--- config.mk ---
export PLATFORM = ihp-sg13g2
export DESIGN_NAME = jtag_driver
export DESIGN_NICKNAME = d
export VERILOG_FILES = /design/src/rtl/jtag_driver.sv
export SDC_FILE = /design/constraint.sdc
export NUM_CORES = 1
export LEC_CHECK = 0
export ABC_CLOCK_PERIOD_IN_PS = 2600
export BUFFER_PORTS_ARGS = -buffer_cell sg13g2_buf_2
export CAP_MARGIN = 20
export CELL_PAD_IN_SITES_DETAIL_PLACEMENT = 0
export CELL_PAD_IN_SITES_GLOBAL_PLACEMENT = 1
export CORE_AREA = 20 20 236 185
export DETAILED_ROUTE_END_ITERATION = 8
export DIE_AREA = 0 0 256 205
export GPL_ROUTABILITY_DRIVEN = 0
export GPL_TIMING_DRIVEN = 1
export PLACE_DENSITY = 0.76
export SKIP_LAST_GASP = 1
export SLEW_MARGIN = 25
export SYNTH_ARGS = -nofsm -noshare
export SYNTH_HDL_FRONTEND = slang
export SYNTH_SLANG_ARGS = --single-unit
--- constraint.sdc ---
create_clock -name CLK -period 2.6 [get_ports CLK]
set_input_delay 0.65 -clock CLK [delete_from_list [all_inputs] [get_ports CLK]]
set_output_delay 0.65 -clock CLK [all_outputs]
set_load 0.05 [all_outputs]
--- src/rtl/jtag_driver.sv ---
`default_nettype none
// ============================================================================
// Module   : jtag_driver
// Purpose  : JTAG master running RESET / IR scan / DR scan / IDLE commands
//            while tracking the target TAP state cycle by cycle.
// Revision : 1.0 - initial release
// ============================================================================
module jtag_driver #(
    parameter int MAX_LEN = 32
) (
    input  logic               CLK,
    input  logic               RESET_N,
    input  logic               cmd_valid,
    output logic               cmd_ready,
    input  logic [1:0]         cmd_op,
    input  logic [5:0]         cmd_len,
    input  logic [MAX_LEN-1:0] cmd_data,
    output logic               rsp_valid,
    output logic [MAX_LEN-1:0] rsp_data,
    output logic               tms,
    output logic               tdi,
    input  logic               tdo,
    output logic [3:0]         state
);

    localparam logic [1:0] OP_RESET = 2'd0;
    localparam logic [1:0] OP_IR    = 2'd1;
    localparam logic [1:0] OP_DR    = 2'd2;
    localparam logic [1:0] OP_IDLE  = 2'd3;

    localparam logic [3:0] ST_TLR    = 4'd15;
    localparam logic [3:0] ST_RTI    = 4'd12;
    localparam logic [3:0] ST_SEL_DR = 4'd7;
    localparam logic [3:0] ST_CAP_DR = 4'd6;
    localparam logic [3:0] ST_SH_DR  = 4'd2;
    localparam logic [3:0] ST_EX1_DR = 4'd1;
    localparam logic [3:0] ST_PA_DR  = 4'd3;
    localparam logic [3:0] ST_EX2_DR = 4'd0;
    localparam logic [3:0] ST_UPD_DR = 4'd5;
    localparam logic [3:0] ST_SEL_IR = 4'd4;
    localparam logic [3:0] ST_CAP_IR = 4'd14;
    localparam logic [3:0] ST_SH_IR  = 4'd10;
    localparam logic [3:0] ST_EX1_IR = 4'd9;
    localparam logic [3:0] ST_PA_IR  = 4'd11;
    localparam logic [3:0] ST_EX2_IR = 4'd8;
    localparam logic [3:0] ST_UPD_IR = 4'd13;

    // Step counter must reach MAX_LEN+6 and hold the raw 6-bit cmd_len.
    localparam int STEP_W = ($clog2(MAX_LEN + 8) > 7) ? $clog2(MAX_LEN + 8) : 7;
    localparam logic [STEP_W-1:0] C_MAX = STEP_W'(MAX_LEN);

    function automatic logic [3:0] tap_next(input logic [3:0] cs, input logic m);
        case (cs)
            ST_TLR:    tap_next = m ? ST_TLR    : ST_RTI;
            ST_RTI:    tap_next = m ? ST_SEL_DR : ST_RTI;
            ST_SEL_DR: tap_next = m ? ST_SEL_IR : ST_CAP_DR;
            ST_CAP_DR: tap_next = m ? ST_EX1_DR : ST_SH_DR;
            ST_SH_DR:  tap_next = m ? ST_EX1_DR : ST_SH_DR;
            ST_EX1_DR: tap_next = m ? ST_UPD_DR : ST_PA_DR;
            ST_PA_DR:  tap_next = m ? ST_EX2_DR : ST_PA_DR;
            ST_EX2_DR: tap_next = m ? ST_UPD_DR : ST_SH_DR;
            ST_UPD_DR: tap_next = m ? ST_SEL_DR : ST_RTI;
            ST_SEL_IR: tap_next = m ? ST_TLR    : ST_CAP_IR;
            ST_CAP_IR: tap_next = m ? ST_EX1_IR : ST_SH_IR;
            ST_SH_IR:  tap_next = m ? ST_EX1_IR : ST_SH_IR;
            ST_EX1_IR: tap_next = m ? ST_UPD_IR : ST_PA_IR;
            ST_PA_IR:  tap_next = m ? ST_EX2_IR : ST_PA_IR;
            ST_EX2_IR: tap_next = m ? ST_UPD_IR : ST_SH_IR;
            ST_UPD_IR: tap_next = m ? ST_SEL_DR : ST_RTI;
            default:   tap_next = ST_TLR;
        endcase
    endfunction

    logic [3:0]         state_q, state_d;
    logic               tms_q, tms_d;
    logic               tdi_q, tdi_d;
    logic               busy_q, busy_d;
    logic [1:0]         op_q, op_d;
    logic [STEP_W-1:0]  n_q, n_d;
    logic [STEP_W-1:0]  step_q, step_d;
    logic [MAX_LEN-1:0] data_q, data_d;
    logic [MAX_LEN-1:0] cap_q, cap_d;
    logic               rsp_valid_q, rsp_valid_d;
    logic [MAX_LEN-1:0] rsp_data_q, rsp_data_d;

    logic [STEP_W-1:0]  len_ext, n_in, pre_len, shift_end, done_step;
    logic               is_scan, ready;

    always_comb begin
        len_ext   = {{(STEP_W-6){1'b0}}, cmd_len};
        n_in      = (len_ext == '0) ? STEP_W'(1) : ((len_ext > C_MAX) ? C_MAX : len_ext);
        is_scan   = (op_q == OP_DR) || (op_q == OP_IR);
        // pre_len = first step whose registered TMS is a shift edge
        pre_len   = (op_q == OP_IR) ? STEP_W'(4) : STEP_W'(3);
        shift_end = pre_len + n_q;
        case (op_q)
            OP_RESET: done_step = STEP_W'(6);
            OP_IDLE:  done_step = n_q;
            default:  done_step = shift_end + STEP_W'(2);
        endcase
        ready = (state_q == ST_RTI) && !busy_q;
    end

    always_comb begin
        state_d     = tap_next(state_q, tms_q);
        tms_d       = 1'b0;
        tdi_d       = 1'b0;
        busy_d      = busy_q;
        op_d        = op_q;
        n_d         = n_q;
        step_d      = step_q;
        data_d      = data_q;
        cap_d       = cap_q;
        rsp_valid_d = 1'b0;
        rsp_data_d  = rsp_data_q;

        if (busy_q) begin
            step_d = step_q + STEP_W'(1);
            if (step_q == done_step) begin
                busy_d      = 1'b0;
                rsp_valid_d = 1'b1;
                // captured bits arrive from the top; realign so bit 0 is the first one
                rsp_data_d  = cap_q >> (C_MAX - n_q);
            end else if (is_scan) begin
                tms_d = (step_q < (pre_len - STEP_W'(2))) ||
                        (step_q == (shift_end - STEP_W'(1))) ||
                        (step_q == shift_end);
                if ((step_q >= pre_len) && (step_q < shift_end)) begin
                    tdi_d  = data_q[0];
                    data_d = data_q >> 1;
                end
                if ((step_q > pre_len) && (step_q <= shift_end)) begin
                    cap_d = {tdo, cap_q[MAX_LEN-1:1]};
                end
            end else if (op_q == OP_RESET) begin
                tms_d = (step_q < STEP_W'(5));
            end
        end else if (cmd_valid && ready) begin
            busy_d = 1'b1;
            op_d   = cmd_op;
            n_d    = n_in;
            step_d = STEP_W'(1);
            data_d = cmd_data;
            cap_d  = '0;
            tms_d  = (cmd_op != OP_IDLE);
        end
    end

    always_ff @(posedge CLK or negedge RESET_N) begin
        if (!RESET_N) begin
            state_q     <= ST_TLR;
            tms_q       <= 1'b1;
            tdi_q       <= 1'b0;
            busy_q      <= 1'b0;
            op_q        <= OP_RESET;
            n_q         <= '0;
            step_q      <= '0;
            data_q      <= '0;
            cap_q       <= '0;
            rsp_valid_q <= 1'b0;
            rsp_data_q  <= '0;
        end else begin
            state_q     <= state_d;
            tms_q       <= tms_d;
            tdi_q       <= tdi_d;
            busy_q      <= busy_d;
            op_q        <= op_d;
            n_q         <= n_d;
            step_q      <= step_d;
            data_q      <= data_d;
            cap_q       <= cap_d;
            rsp_valid_q <= rsp_valid_d;
            rsp_data_q  <= rsp_data_d;
        end
    end

    assign cmd_ready = ready;
    assign rsp_valid = rsp_valid_q;
    assign rsp_data  = rsp_data_q;
    assign tms       = tms_q;
    assign tdi       = tdi_q;
    assign state     = state_q;

endmodule
`default_nettype wire

==> results.json, run 1 <==
{
  "status": "finished, violations left",
  "violations": "fanout limit",
  "drv_fanout": 1,
  "ys.warnings.count": 1,
  "cts-root-buf": "buf_8",
  "fill_cells": 2000,
  "cp-start-kind": "flip-flop",
  "cts.sink_count": 119,
  "cts-buffers-inserted": 49,
  "die-area_mm2": 0.0525,
  "power.leakage_nw": 1130,
  "taps": 0,
  "relSlewSlack": 0.831,
  "synth_area_mm2": 0.0155,
  "cp-end-kind": "flip-flop",
  "wire_per_inst_um": 27.4,
  "fin_ws_ns": 0.153,
  "drc": 0,
  "initial_core_util": 0.454,
  "ir_drop_v": 0.0140,
  "fin_crit_ns": 2.45,
  "worst-endpoint-required_ns": 2.83,
  "synth_top_area_share": 0.376,
  "grt_max_degree": 17,
  "pre_cts_slack_ns": 0.114,
  "clock_skew_ns": 0.00605,
  "ys_types": 36,
  "timing.fmax_ghz": 0.409,
  "coreArea_mm2": 0.0342,
  "synth_area_per_cell_um2": 14.8,
  "antenna_cells": 0,
  "power.density_mw_per_mm2": 640,
  "dieWidth_um": 256,
  "grt_pass1_wl_mm": 52.5,
  "yosysMostFrequentCell": "o21ai_1",
  "finalMaxSlewViolations": 0,
  "fin_util": 0.521,
  "grt_pass1_vias": 8155,
  "grt_overflow": 0,
  "synth_seq_area_share": 0.376,
  "ctsHoldBuffers": 0,
  "syn2layout_area_growth_pct": 14.8,
  "reg2reg_depth": 15,
  "cp.arrival_ns": 2.68,
  "tightestPinTransition_ns": 0.425,
  "synth.area.top_cells": "dfrbpq_1 (38%), o21ai_1 (9.3%), nand2_1 (6.9%)",
  "antenna_left": 0,
  "vias": 7941,
  "ys_ff_latch": 119,
  "layout-drive-gt1-share": 0.126,
  "io_buffers": 83,
  "cts_tree": "done",
  "cts_buffer_depth": 3,
  "setup_viol": 0,
  "maxCapViolCount": 0,
  "netlist_top_cells_count": "o21ai_1 (159), nand2_1 (148), dfrbpq_1 (119)",
  "synthFlopType": "dfrbpq_1",
  "netlist_instances": 1046,
  "dp_hpwl_mm": 25.7,
  "cp_max_fo": 8,
  "antenna_found_initial": 0,
  "clk_latency_ns": 0.37,
  "hold_class": "reg -> reg",
  "die_y_um": 205,
  "grt_usage": 0.0838,
  "routed_wl_mm": 33.4,
  "rsz0062_at_grt": "true",
  "nets": 1254,
  "syn-num-nets": 1090,
  "vias_per_cell": 6.53,
  "cts_max_level": 5,
  "hold_depth": 2,
  "clkTransAtPathRegs_ns": 0.02,
  "period_share": 0.941,
  "critPathKind": "reg -> reg",
  "whs_ns": 0.280,
  "first_pass_iters": 5,
  "rows": 42,
  "hold_viol": 0,
  "drt_iter0_drc": 328,
  "io_pins": 84,
  "synth_top_cell_by_area": "dfrbpq_1"
}
cell families after synthesis:
group	share of synthesized area
multiplexers	0.135
flip-flops	0.376
AO/OA/AOI/OAI	0.204
XOR/XNOR	0.0224
buffers and inverters	0.0968
AND/OR/NAND/NOR	0.166
timing repair:
action | 4_1_cts | 5_1_grt
endpoints found under the setup margin | 0 | 53
setup buffers | 0 | 4
gates resized for setup | 0 | 2
per-layer routing:
layer	up-vias	part of all wire	wire length, um	track usage
Metal2	3680	0.48	16100	0.189
Metal4	0	0.017	559	0
Metal1	4142	-	-	-
Metal5	-	0	0	0
Metal3	119	0.50	16700	0.150
power by group:
part / switching, mW / internal (mW) / total, mW
combinational: 2.73 / 2.13 / 4.86
sequential: 0.512 / 3.44 / 3.95
clock: 0.756 / 1.83 / 2.59
final cells by class:
cell class,instances,area (um2),share of cell area
flip-flops and latches,119,5830,0.327
clock inverters,9,49.0,0.00275
clock buffers,49,1500,0.0844
multi-input cells,743,8200,0.460
inverters,57,310,0.0174
repair buffers,240,1940,0.109
through the flow:
step | cell area (um2) | power [mW] | std cells | TNS (ns)
2_1_floorplan | 15500 | 7.86 | 1046 | 0
3_3_place_gp | 16200 | 8.73 | 1155 | 0
4_1_cts | 17800 | 11.4 | 1213 | 0
3_5_place_dp | 16200 | 8.77 | 1155 | 0
5_1_grt | 17800 | 12.1 | 1217 | -0.0399
6_report | 17800 | 11.4 | 1217 | 0
registers in the layout, summed over array words and instances, names as in the netlist:
register,count
cap_q,32
data_q,32
rsp_data,32
step_q,7
n_q,6
state,4
op_q,2
busy_q,1
rsp_valid,1
tdi,1
tms,1
cell usage in the layout (no fill, tap or decap), drive strengths merged, types with 14 or more instances in the layout:
cell type and n:
a21oi 61, a22oi 83, buf 289, dfrbpq 119, inv 66, mux2 59, mux4 27, nand2 149
nand2b 14, nand3 31, nor2 45, nor3 20, o21ai 159, xnor2 19
critical path, stage by stage, from the launching register on:
cell,delay (ns)
dfrbpq_1,0.22
buf_2,0.15
nor2_2,0.05
buf_1,0.12
a21oi_2,0.17
nand2_2,0.10
xor2_1,0.13
xnor2_1,0.15
or4_1,0.25
nand2_1,0.07
a21oi_1,0.07
a221oi_1,0.24
buf_8,0.15
buf_2,0.15
mux2_1,0.19
o21ai_1,0.08
final timing paths:
check	startpoint	endpoint	slack [ns]
min in group asynchronous	RESET_N	cap_q[23]	0.53
setup / recovery	n_q[1]	cap_q[0]	0.15
max in group asynchronous	RESET_N	data_q[12]	1.44
hold reg to reg	rsp_data[24]	rsp_data[24]	0.28
setup reg to reg	n_q[1]	cap_q[0]	0.15
hold / removal	rsp_data[24]	rsp_data[24]	0.28
No activity file was read; power rests on OpenSTA's default activity.
==> run 2: changes to the inputs <==
--- a/config.mk
+++ b/config.mk
@@ -5,17 +5,16 @@
 export SDC_FILE = /design/constraint.sdc
 export NUM_CORES = 1
 export LEC_CHECK = 0
+export ABC_AREA = 0
 export ABC_CLOCK_PERIOD_IN_PS = 2600
 export BUFFER_PORTS_ARGS = -buffer_cell sg13g2_buf_2
 export CAP_MARGIN = 20
-export CELL_PAD_IN_SITES_DETAIL_PLACEMENT = 0
-export CELL_PAD_IN_SITES_GLOBAL_PLACEMENT = 1
 export CORE_AREA = 20 20 236 185
 export DETAILED_ROUTE_END_ITERATION = 8
 export DIE_AREA = 0 0 256 205
 export GPL_ROUTABILITY_DRIVEN = 0
 export GPL_TIMING_DRIVEN = 1
-export PLACE_DENSITY = 0.76
+export PLACE_DENSITY = 0.62
 export SKIP_LAST_GASP = 1
 export SLEW_MARGIN = 25
 export SYNTH_ARGS = -nofsm -noshare
==> run 2 against run 1 <==
Compared with the run above: the flow still finishes with violations (fanout limit); clock-buffer cell count unchanged; sequential power about the same; non-clock buffer count is 6 higher; total power grew 1.6%; first-iteration DRC count is 27% higher; sequential share of layout area down 0.20 points; global-route usage barely moved; sequential cell count did not move; via count increased by 1.9%; largest power group unchanged; highest routed layer is now Metal5.
==> results.json, run 2 (synthesis gave the netlist of run 1 again) <==
{
  "worst-endpoint-required_ns": 2.83,
  "rrSetupSlack_ns": 0.13,
  "drt_iter0_drc": 417,
  "hold_viol": 0,
  "tightestPinTransition_ns": 0.515,
  "io_buffers": 83,
  "clk_latency_ns": 0.37,
  "cp_max_fo": 8,
  "clock_skew_ns": 0.0103,
  "dp.cells": 1152,
  "dp_hpwl_mm": 25.7,
  "antenna_cells": 0,
  "metal2_length_mm": 16.0,
  "min_from": "cap_q[0]",
  "setup_tns_ns": 0,
  "routed_wl_mm": 33.5,
  "fin_crit_ns": 2.47,
  "power.density_mw_per_mm2": 646,
  "cts_max_level": 5,
  "vias": 8089,
  "status": "finished, violations left",
  "syn2layout_area_growth_pct": 15.6,
  "cts-buffers-inserted": 49,
  "io_pins": 84,
  "mostFrequentLayoutCell": "o21ai_1",
  "setup_viol": 0,
  "wire_per_inst_um": 27.4,
  "cp.arrival_ns": 2.70,
  "die_y_um": 205,
  "power.leakage_nw": 1120,
  "grt_pass1_vias": 8154,
  "rows": 42,
  "period_share": 0.951,
  "cts.sink_count": 119,
  "hold_depth": 2,
  "cp-end-kind": "flip-flop",
  "metal3WireLength_mm": 16.7,
  "nets": 1260,
  "grt_pass1_wl_mm": 52.9,
  "taps": 0,
  "grt_usage": 0.0840,
  "layout-drive-gt1-share": 0.128,
  "cts-root-buf": "buf_8",
  "total_power_mw": 11.6,
  "final_cell_count_no_fill": 1223,
  "clkTransAtPathRegs_ns": 0.02,
  "drv_fanout": 1,
  "antenna_found_initial": 0,
  "hold_class": "reg -> reg",
  "maxCapViolCount": 0,
  "wl_metal4_um": 840,
  "cts_buffer_depth": 3,
  "final_cell_mix": "o21ai_1 (159), buf_1 (149), nand2_1 (148)",
  "coreArea_mm2": 0.0342,
  "die-area_mm2": 0.0525,
  "antenna_left": 0,
  "dieWidth_um": 256,
  "timing.fmax_ghz": 0.404,
  "vias_per_cell": 6.61,
  "relSlewSlack": 0.794,
  "ir_drop_v": 0.0117,
  "violations": "fanout limit",
  "reg2reg_depth": 14,
  "critPathKind": "reg -> reg",
  "fin_util": 0.525,
  "grt_max_degree": 17,
  "hold-path-endpoint": "cap_q[0]",
  "initial_core_util": 0.454,
  "finalMaxSlewViolations": 0,
  "ctsHoldBuffers": 0,
  "reg2reg_from": "op_q[0]",
  "cp-start-kind": "flip-flop",
  "grt_overflow": 0,
  "first_pass_iters": 4,
  "whs_ns": 0.280,
  "rr_endpoint": "cap_q[20]",
  "drc": 0,
  "cts_tree": "done"
}
## run 2: cell count changes in the layout (fill, tap and decap cells not counted)
| cell | delta |
|---|---|
| or2_1 | -1 |
| nand2b_2 | +1 |
| dfrbpq_1 | -2 |
| buf_8 | +2 |
| buf_1 | +6 |
| buf_2 | -3 |
| buf_16 | +1 |
| dfrbpq_2 | +2 |
| or2_2 | +1 |
| nand2b_1 | -1 |
## run 2: layer usage
metal | up-vias | part of all wire | GRT usage
Metal1 | 4149 | - | -
Metal4 | 3 | 0.025 | 0
Metal2 | 3745 | 0.48 | 0.188
Metal5 | - | 0.00042 | 0
Metal3 | 192 | 0.50 | 0.151
## run 2: cell type report
| class | instances | area (um2) |
|---|---|---|
| repair buffers | 246 | 2050 |
| fillers | 1976 | 16300 |
| inverters | 57 | 310 |
| clock buffers | 49 | 1500 |
| clock inverters | 9 | 49.0 |
| multi-input cells | 743 | 8200 |
| flip-flops and latches | 119 | 5830 |
## run 2: how the worst max path moves through the flow
| stage | start | end | slack, ns | cells after the start |
|---|---|---|---|---|
| finish | op_q[0] | cap_q[20] | 0.13 | 14 |
| floorplan | op_q[1] | cap_q[31] | 0.45 | 16 |
| detailed placement | n_q[1] | cap_q[0] | -0.03 | 13 |
| global placement | n_q[1] | cap_q[7] | 0.08 | 13 |
| CTS | n_q[1] | cap_q[20] | -0.005 | 14 |
| global route | n_q[0] | cap_q[20] | -0.01 | 15 |
## run 2: what timing repair did
action,CTS,global route
resized for setup,1,13
setup buffers,1,12
setup endpoints to repair,8,56
gates cloned,0,0
pin swaps,1,11
## run 2: worst max-delay path, stage by stage (launching register included)
cell and delay [ns]:
dfrbpq_2 0.19, nor2b_2 0.12, buf_2 0.13, nand3b_1 0.15
a221oi_1 0.31, nand3_1 0.20, a22oi_1 0.12, and4_2 0.20
o21ai_1 0.08, a221oi_1 0.26, buf_8 0.17, buf_16 0.08
buf_8 0.08, mux2_1 0.15, o21ai_1 0.08
## run 2: metrics by stage
stage | setup WS, ns | area (um2)
2_1_floorplan | 0.454 | 15500
3_3_place_gp | 0.0827 | 16200
3_5_place_dp | -0.0309 | 16200
4_1_cts | -0.00490 | 17800
5_1_grt | -0.0128 | 17900
6_report | 0.127 | 17900
## run 2: power breakdown
group	internal, mW	switching [mW]	total [mW]
clock network	1.83	0.739	2.57
registers	3.44	0.494	3.94
logic	2.26	2.82	5.08
==> run 3: changes to the inputs <==
--- a/config.mk
+++ b/config.mk
@@ -7,14 +7,15 @@
 export LEC_CHECK = 0
 export ABC_AREA = 0
 export ABC_CLOCK_PERIOD_IN_PS = 2600
-export BUFFER_PORTS_ARGS = -buffer_cell sg13g2_buf_2
 export CAP_MARGIN = 20
 export CORE_AREA = 20 20 236 185
+export CTS_BUF_LIST = sg13g2_buf_16
 export DETAILED_ROUTE_END_ITERATION = 8
 export DIE_AREA = 0 0 256 205
+export DONT_BUFFER_PORTS = 1
 export GPL_ROUTABILITY_DRIVEN = 0
 export GPL_TIMING_DRIVEN = 1
-export PLACE_DENSITY = 0.62
+export PLACE_DENSITY = 0.59
 export SKIP_LAST_GASP = 1
 export SLEW_MARGIN = 25
 export SYNTH_ARGS = -nofsm -noshare
==> run 3 against run 2 <==
Compared with the run above: the flow still finishes with violations (fanout limit); clock-buffer cell count stayed put; clock skew is 0.0012 ns lower; non-clock buffer count fell by 95; via count decreased by 5.0%; clock power increased by 42%; sequential power increased by 5.8%; utilization down 0.090 points; global-route usage fell by 0.30 points; hold slack better by 0.0032 ns; critical path type unchanged; largest cell class unchanged; largest power group unchanged.
==> results.json, run 3 (synthesis gave the netlist of run 1 again) <==
{
  "violations": "fanout limit",
  "status": "finished, violations left",
  "maxCapViolCount": 0,
  "die-area_mm2": 0.0525,
  "fill_cells": 1910,
  "hold_class": "reg -> reg",
  "fin_util": 0.524,
  "first_pass_iters": 5,
  "path_cells": "nor2b_2 -> xnor2_1 -> a221oi_1 -> a221oi_1 -> nand3_1 -> a22oi_1 -> and4_2 -> o21ai_1 -> a221oi_1 -> buf_8 -> buf_16 -> buf_8 -> mux2_1 -> o21ai_1",
  "drc": 0,
  "grt_pass1_vias": 7867,
  "cts_buffer_depth": 3,
  "switching_share": 0.329,
  "mostFrequentLayoutCell": "o21ai_1",
  "pwr-share-clk": 0.292,
  "routed_wl_mm": 32.3,
  "cts-buffers-inserted": 49,
  "total_power_mw": 12.5,
  "io_pins": 84,
  "die_y_um": 205,
  "rows": 42,
  "vias_per_cell": 6.81,
  "clkTransAtPathRegs_ns": 0.02,
  "grt_pass1_wl_mm": 50.8,
  "rsz0062_at_grt": "true",
  "clock_skew_ns": 0.00912,
  "wire_per_inst_um": 28.6,
  "antenna_found_initial": 0,
  "drt_iter0_drc": 414,
  "taps": 0,
  "rrSetupSlack_ns": 0.03,
  "antenna_left": 0,
  "cp_max_fo": 8,
  "placed_area_mm2": 0.0155,
  "initial_core_util": 0.454,
  "critPathKind": "reg -> reg",
  "cts_max_level": 5,
  "cp-end-kind": "flip-flop",
  "cpMostUsedCell": "a221oi_1",
  "cts_tree": "done",
  "dp_hpwl_mm": 24.0,
  "internal_power_mw": 8.37,
  "vias": 7687,
  "cp.arrival_ns": 2.73,
  "grt_max_degree": 120,
  "hold_viol": 0,
  "rr_endpoint": "cap_q[2]",
  "reg2reg_from": "op_q[0]",
  "final_cell_area_mm2": 0.0179,
  "tightestPinTransition_ns": 0.369,
  "reg2reg_depth": 14,
  "fin_ws_ns": 0.0254,
  "setup_viol": 0,
  "dieWidth_um": 256,
  "nets": 1165,
  "coreArea_mm2": 0.0342,
  "cts.sink_count": 119,
  "layout-drive-gt1-share": 0.0736,
  "grt_overflow": 0,
  "worstSetupStartpoint": "op_q[0]",
  "grt_usage": 0.0810,
  "io_buffers": 0,
  "period_share": 0.990,
  "cp-start-kind": "flip-flop",
  "cp_slowest_stage_delay_ns": 0.33,
  "final-seq-area_mm2": 0.00584,
  "fin_crit_ns": 2.57,
  "cts-root-buf": "buf_16",
  "slowest_stage": "a221oi_1",
  "finalMaxSlewViolations": 0,
  "relSlewSlack": 0.853,
  "antenna_cells": 0,
  "ctsHoldBuffers": 0,
  "cp-endpoint": "cap_q[2]",
  "clk_latency_ns": 0.29,
  "worst-endpoint-required_ns": 2.75,
  "p_comb_frac": 0.374,
  "ir_drop_v": 0.00945,
  "power.density_mw_per_mm2": 697,
  "drv_fanout": 1,
  "syn2layout_area_growth_pct": 15.4,
  "power_frac_seq": 0.334,
  "switchingPower_mw": 4.11,
  "power.leakage_nw": 1150,
  "multiInputGateArea_mm2": 0.00820,
  "timing.fmax_ghz": 0.388,
  "final_cell_mix": "o21ai_1 (159), nand2_1 (148), buf_1 (131)",
  "pre_cts_slack_ns": -0.0000766
}
run 3: cell count changes in the layout (fill, tap and decap cells not counted), sizes merged:
cell / change
buf: -95
run 3: worst min path at each step:
stage,from,end,slack (ns),depth (start not counted)
floorplan,cap_q[0],cap_q[0],0.26,2
global placement,cap_q[0],cap_q[0],0.27,2
detailed placement,cap_q[0],cap_q[0],0.28,2
CTS,cap_q[0],cap_q[0],0.28,2
global route,cap_q[0],cap_q[0],0.30,2
finish,cap_q[0],cap_q[0],0.28,2
run 3: layer usage:
metal	GRT usage	vias to the layer above	wire length, um
Metal2	0.180	3596	15400
Metal5	0	-	23
Metal4	0	3	618
Metal3	0.147	123	16300
Metal1	-	3965	-
run 3: area by class of cell:
type / instances / area share
clock buffer: 49 / 0.124
clock inverter: 9 / 0.00273
inverter: 57 / 0.0174
multi-input combinational: 743 / 0.458
sequential: 119 / 0.326
timing repair buffer: 151 / 0.0721
run 3: what timing repair did:
action,in CTS,in global routing
resized for setup,2,17
setup endpoints to repair,9,43
setup buffers,1,12
pin swaps,3,12
run 3: stage by stage:
step                      hold WS (ns)  instances  setup TNS [ns]
after floorplan                  0.262       1046               0
after global placement           0.273       1057               0
after detailed placement         0.279       1057      -0.0000873
after CTS                        0.284       1116               0
after global routing             0.300       1128           -1.63
final                            0.283       1128               0
run 3: critical path: cells and delay by family, from the launching register on:
kind / cells / cell delay (ns)
and+or+nand+nor: 3 / 0.59
xor gates and xnor gates: 1 / 0.13
DFF: 1 / 0.19
AOI/OAI and AO/OA: 6 / 1.04
buffers and inverters: 3 / 0.33
muxes: 1 / 0.16
run 3: power groups by stage:
| stage | combinational [mW] | clock (mW) | sequential (mW) |
|---|---|---|---|
| final | 4.67 | 3.64 | 4.17 |
| after global routing | 5.13 | 3.76 | 4.26 |
| after CTS | 4.50 | 3.66 | 4.18 |
| after detailed placement | 4.47 | 0 | 4.18 |
| after global placement | 4.42 | 0 | 4.18 |
| after floorplan | 4.03 | 0 | 3.83 |
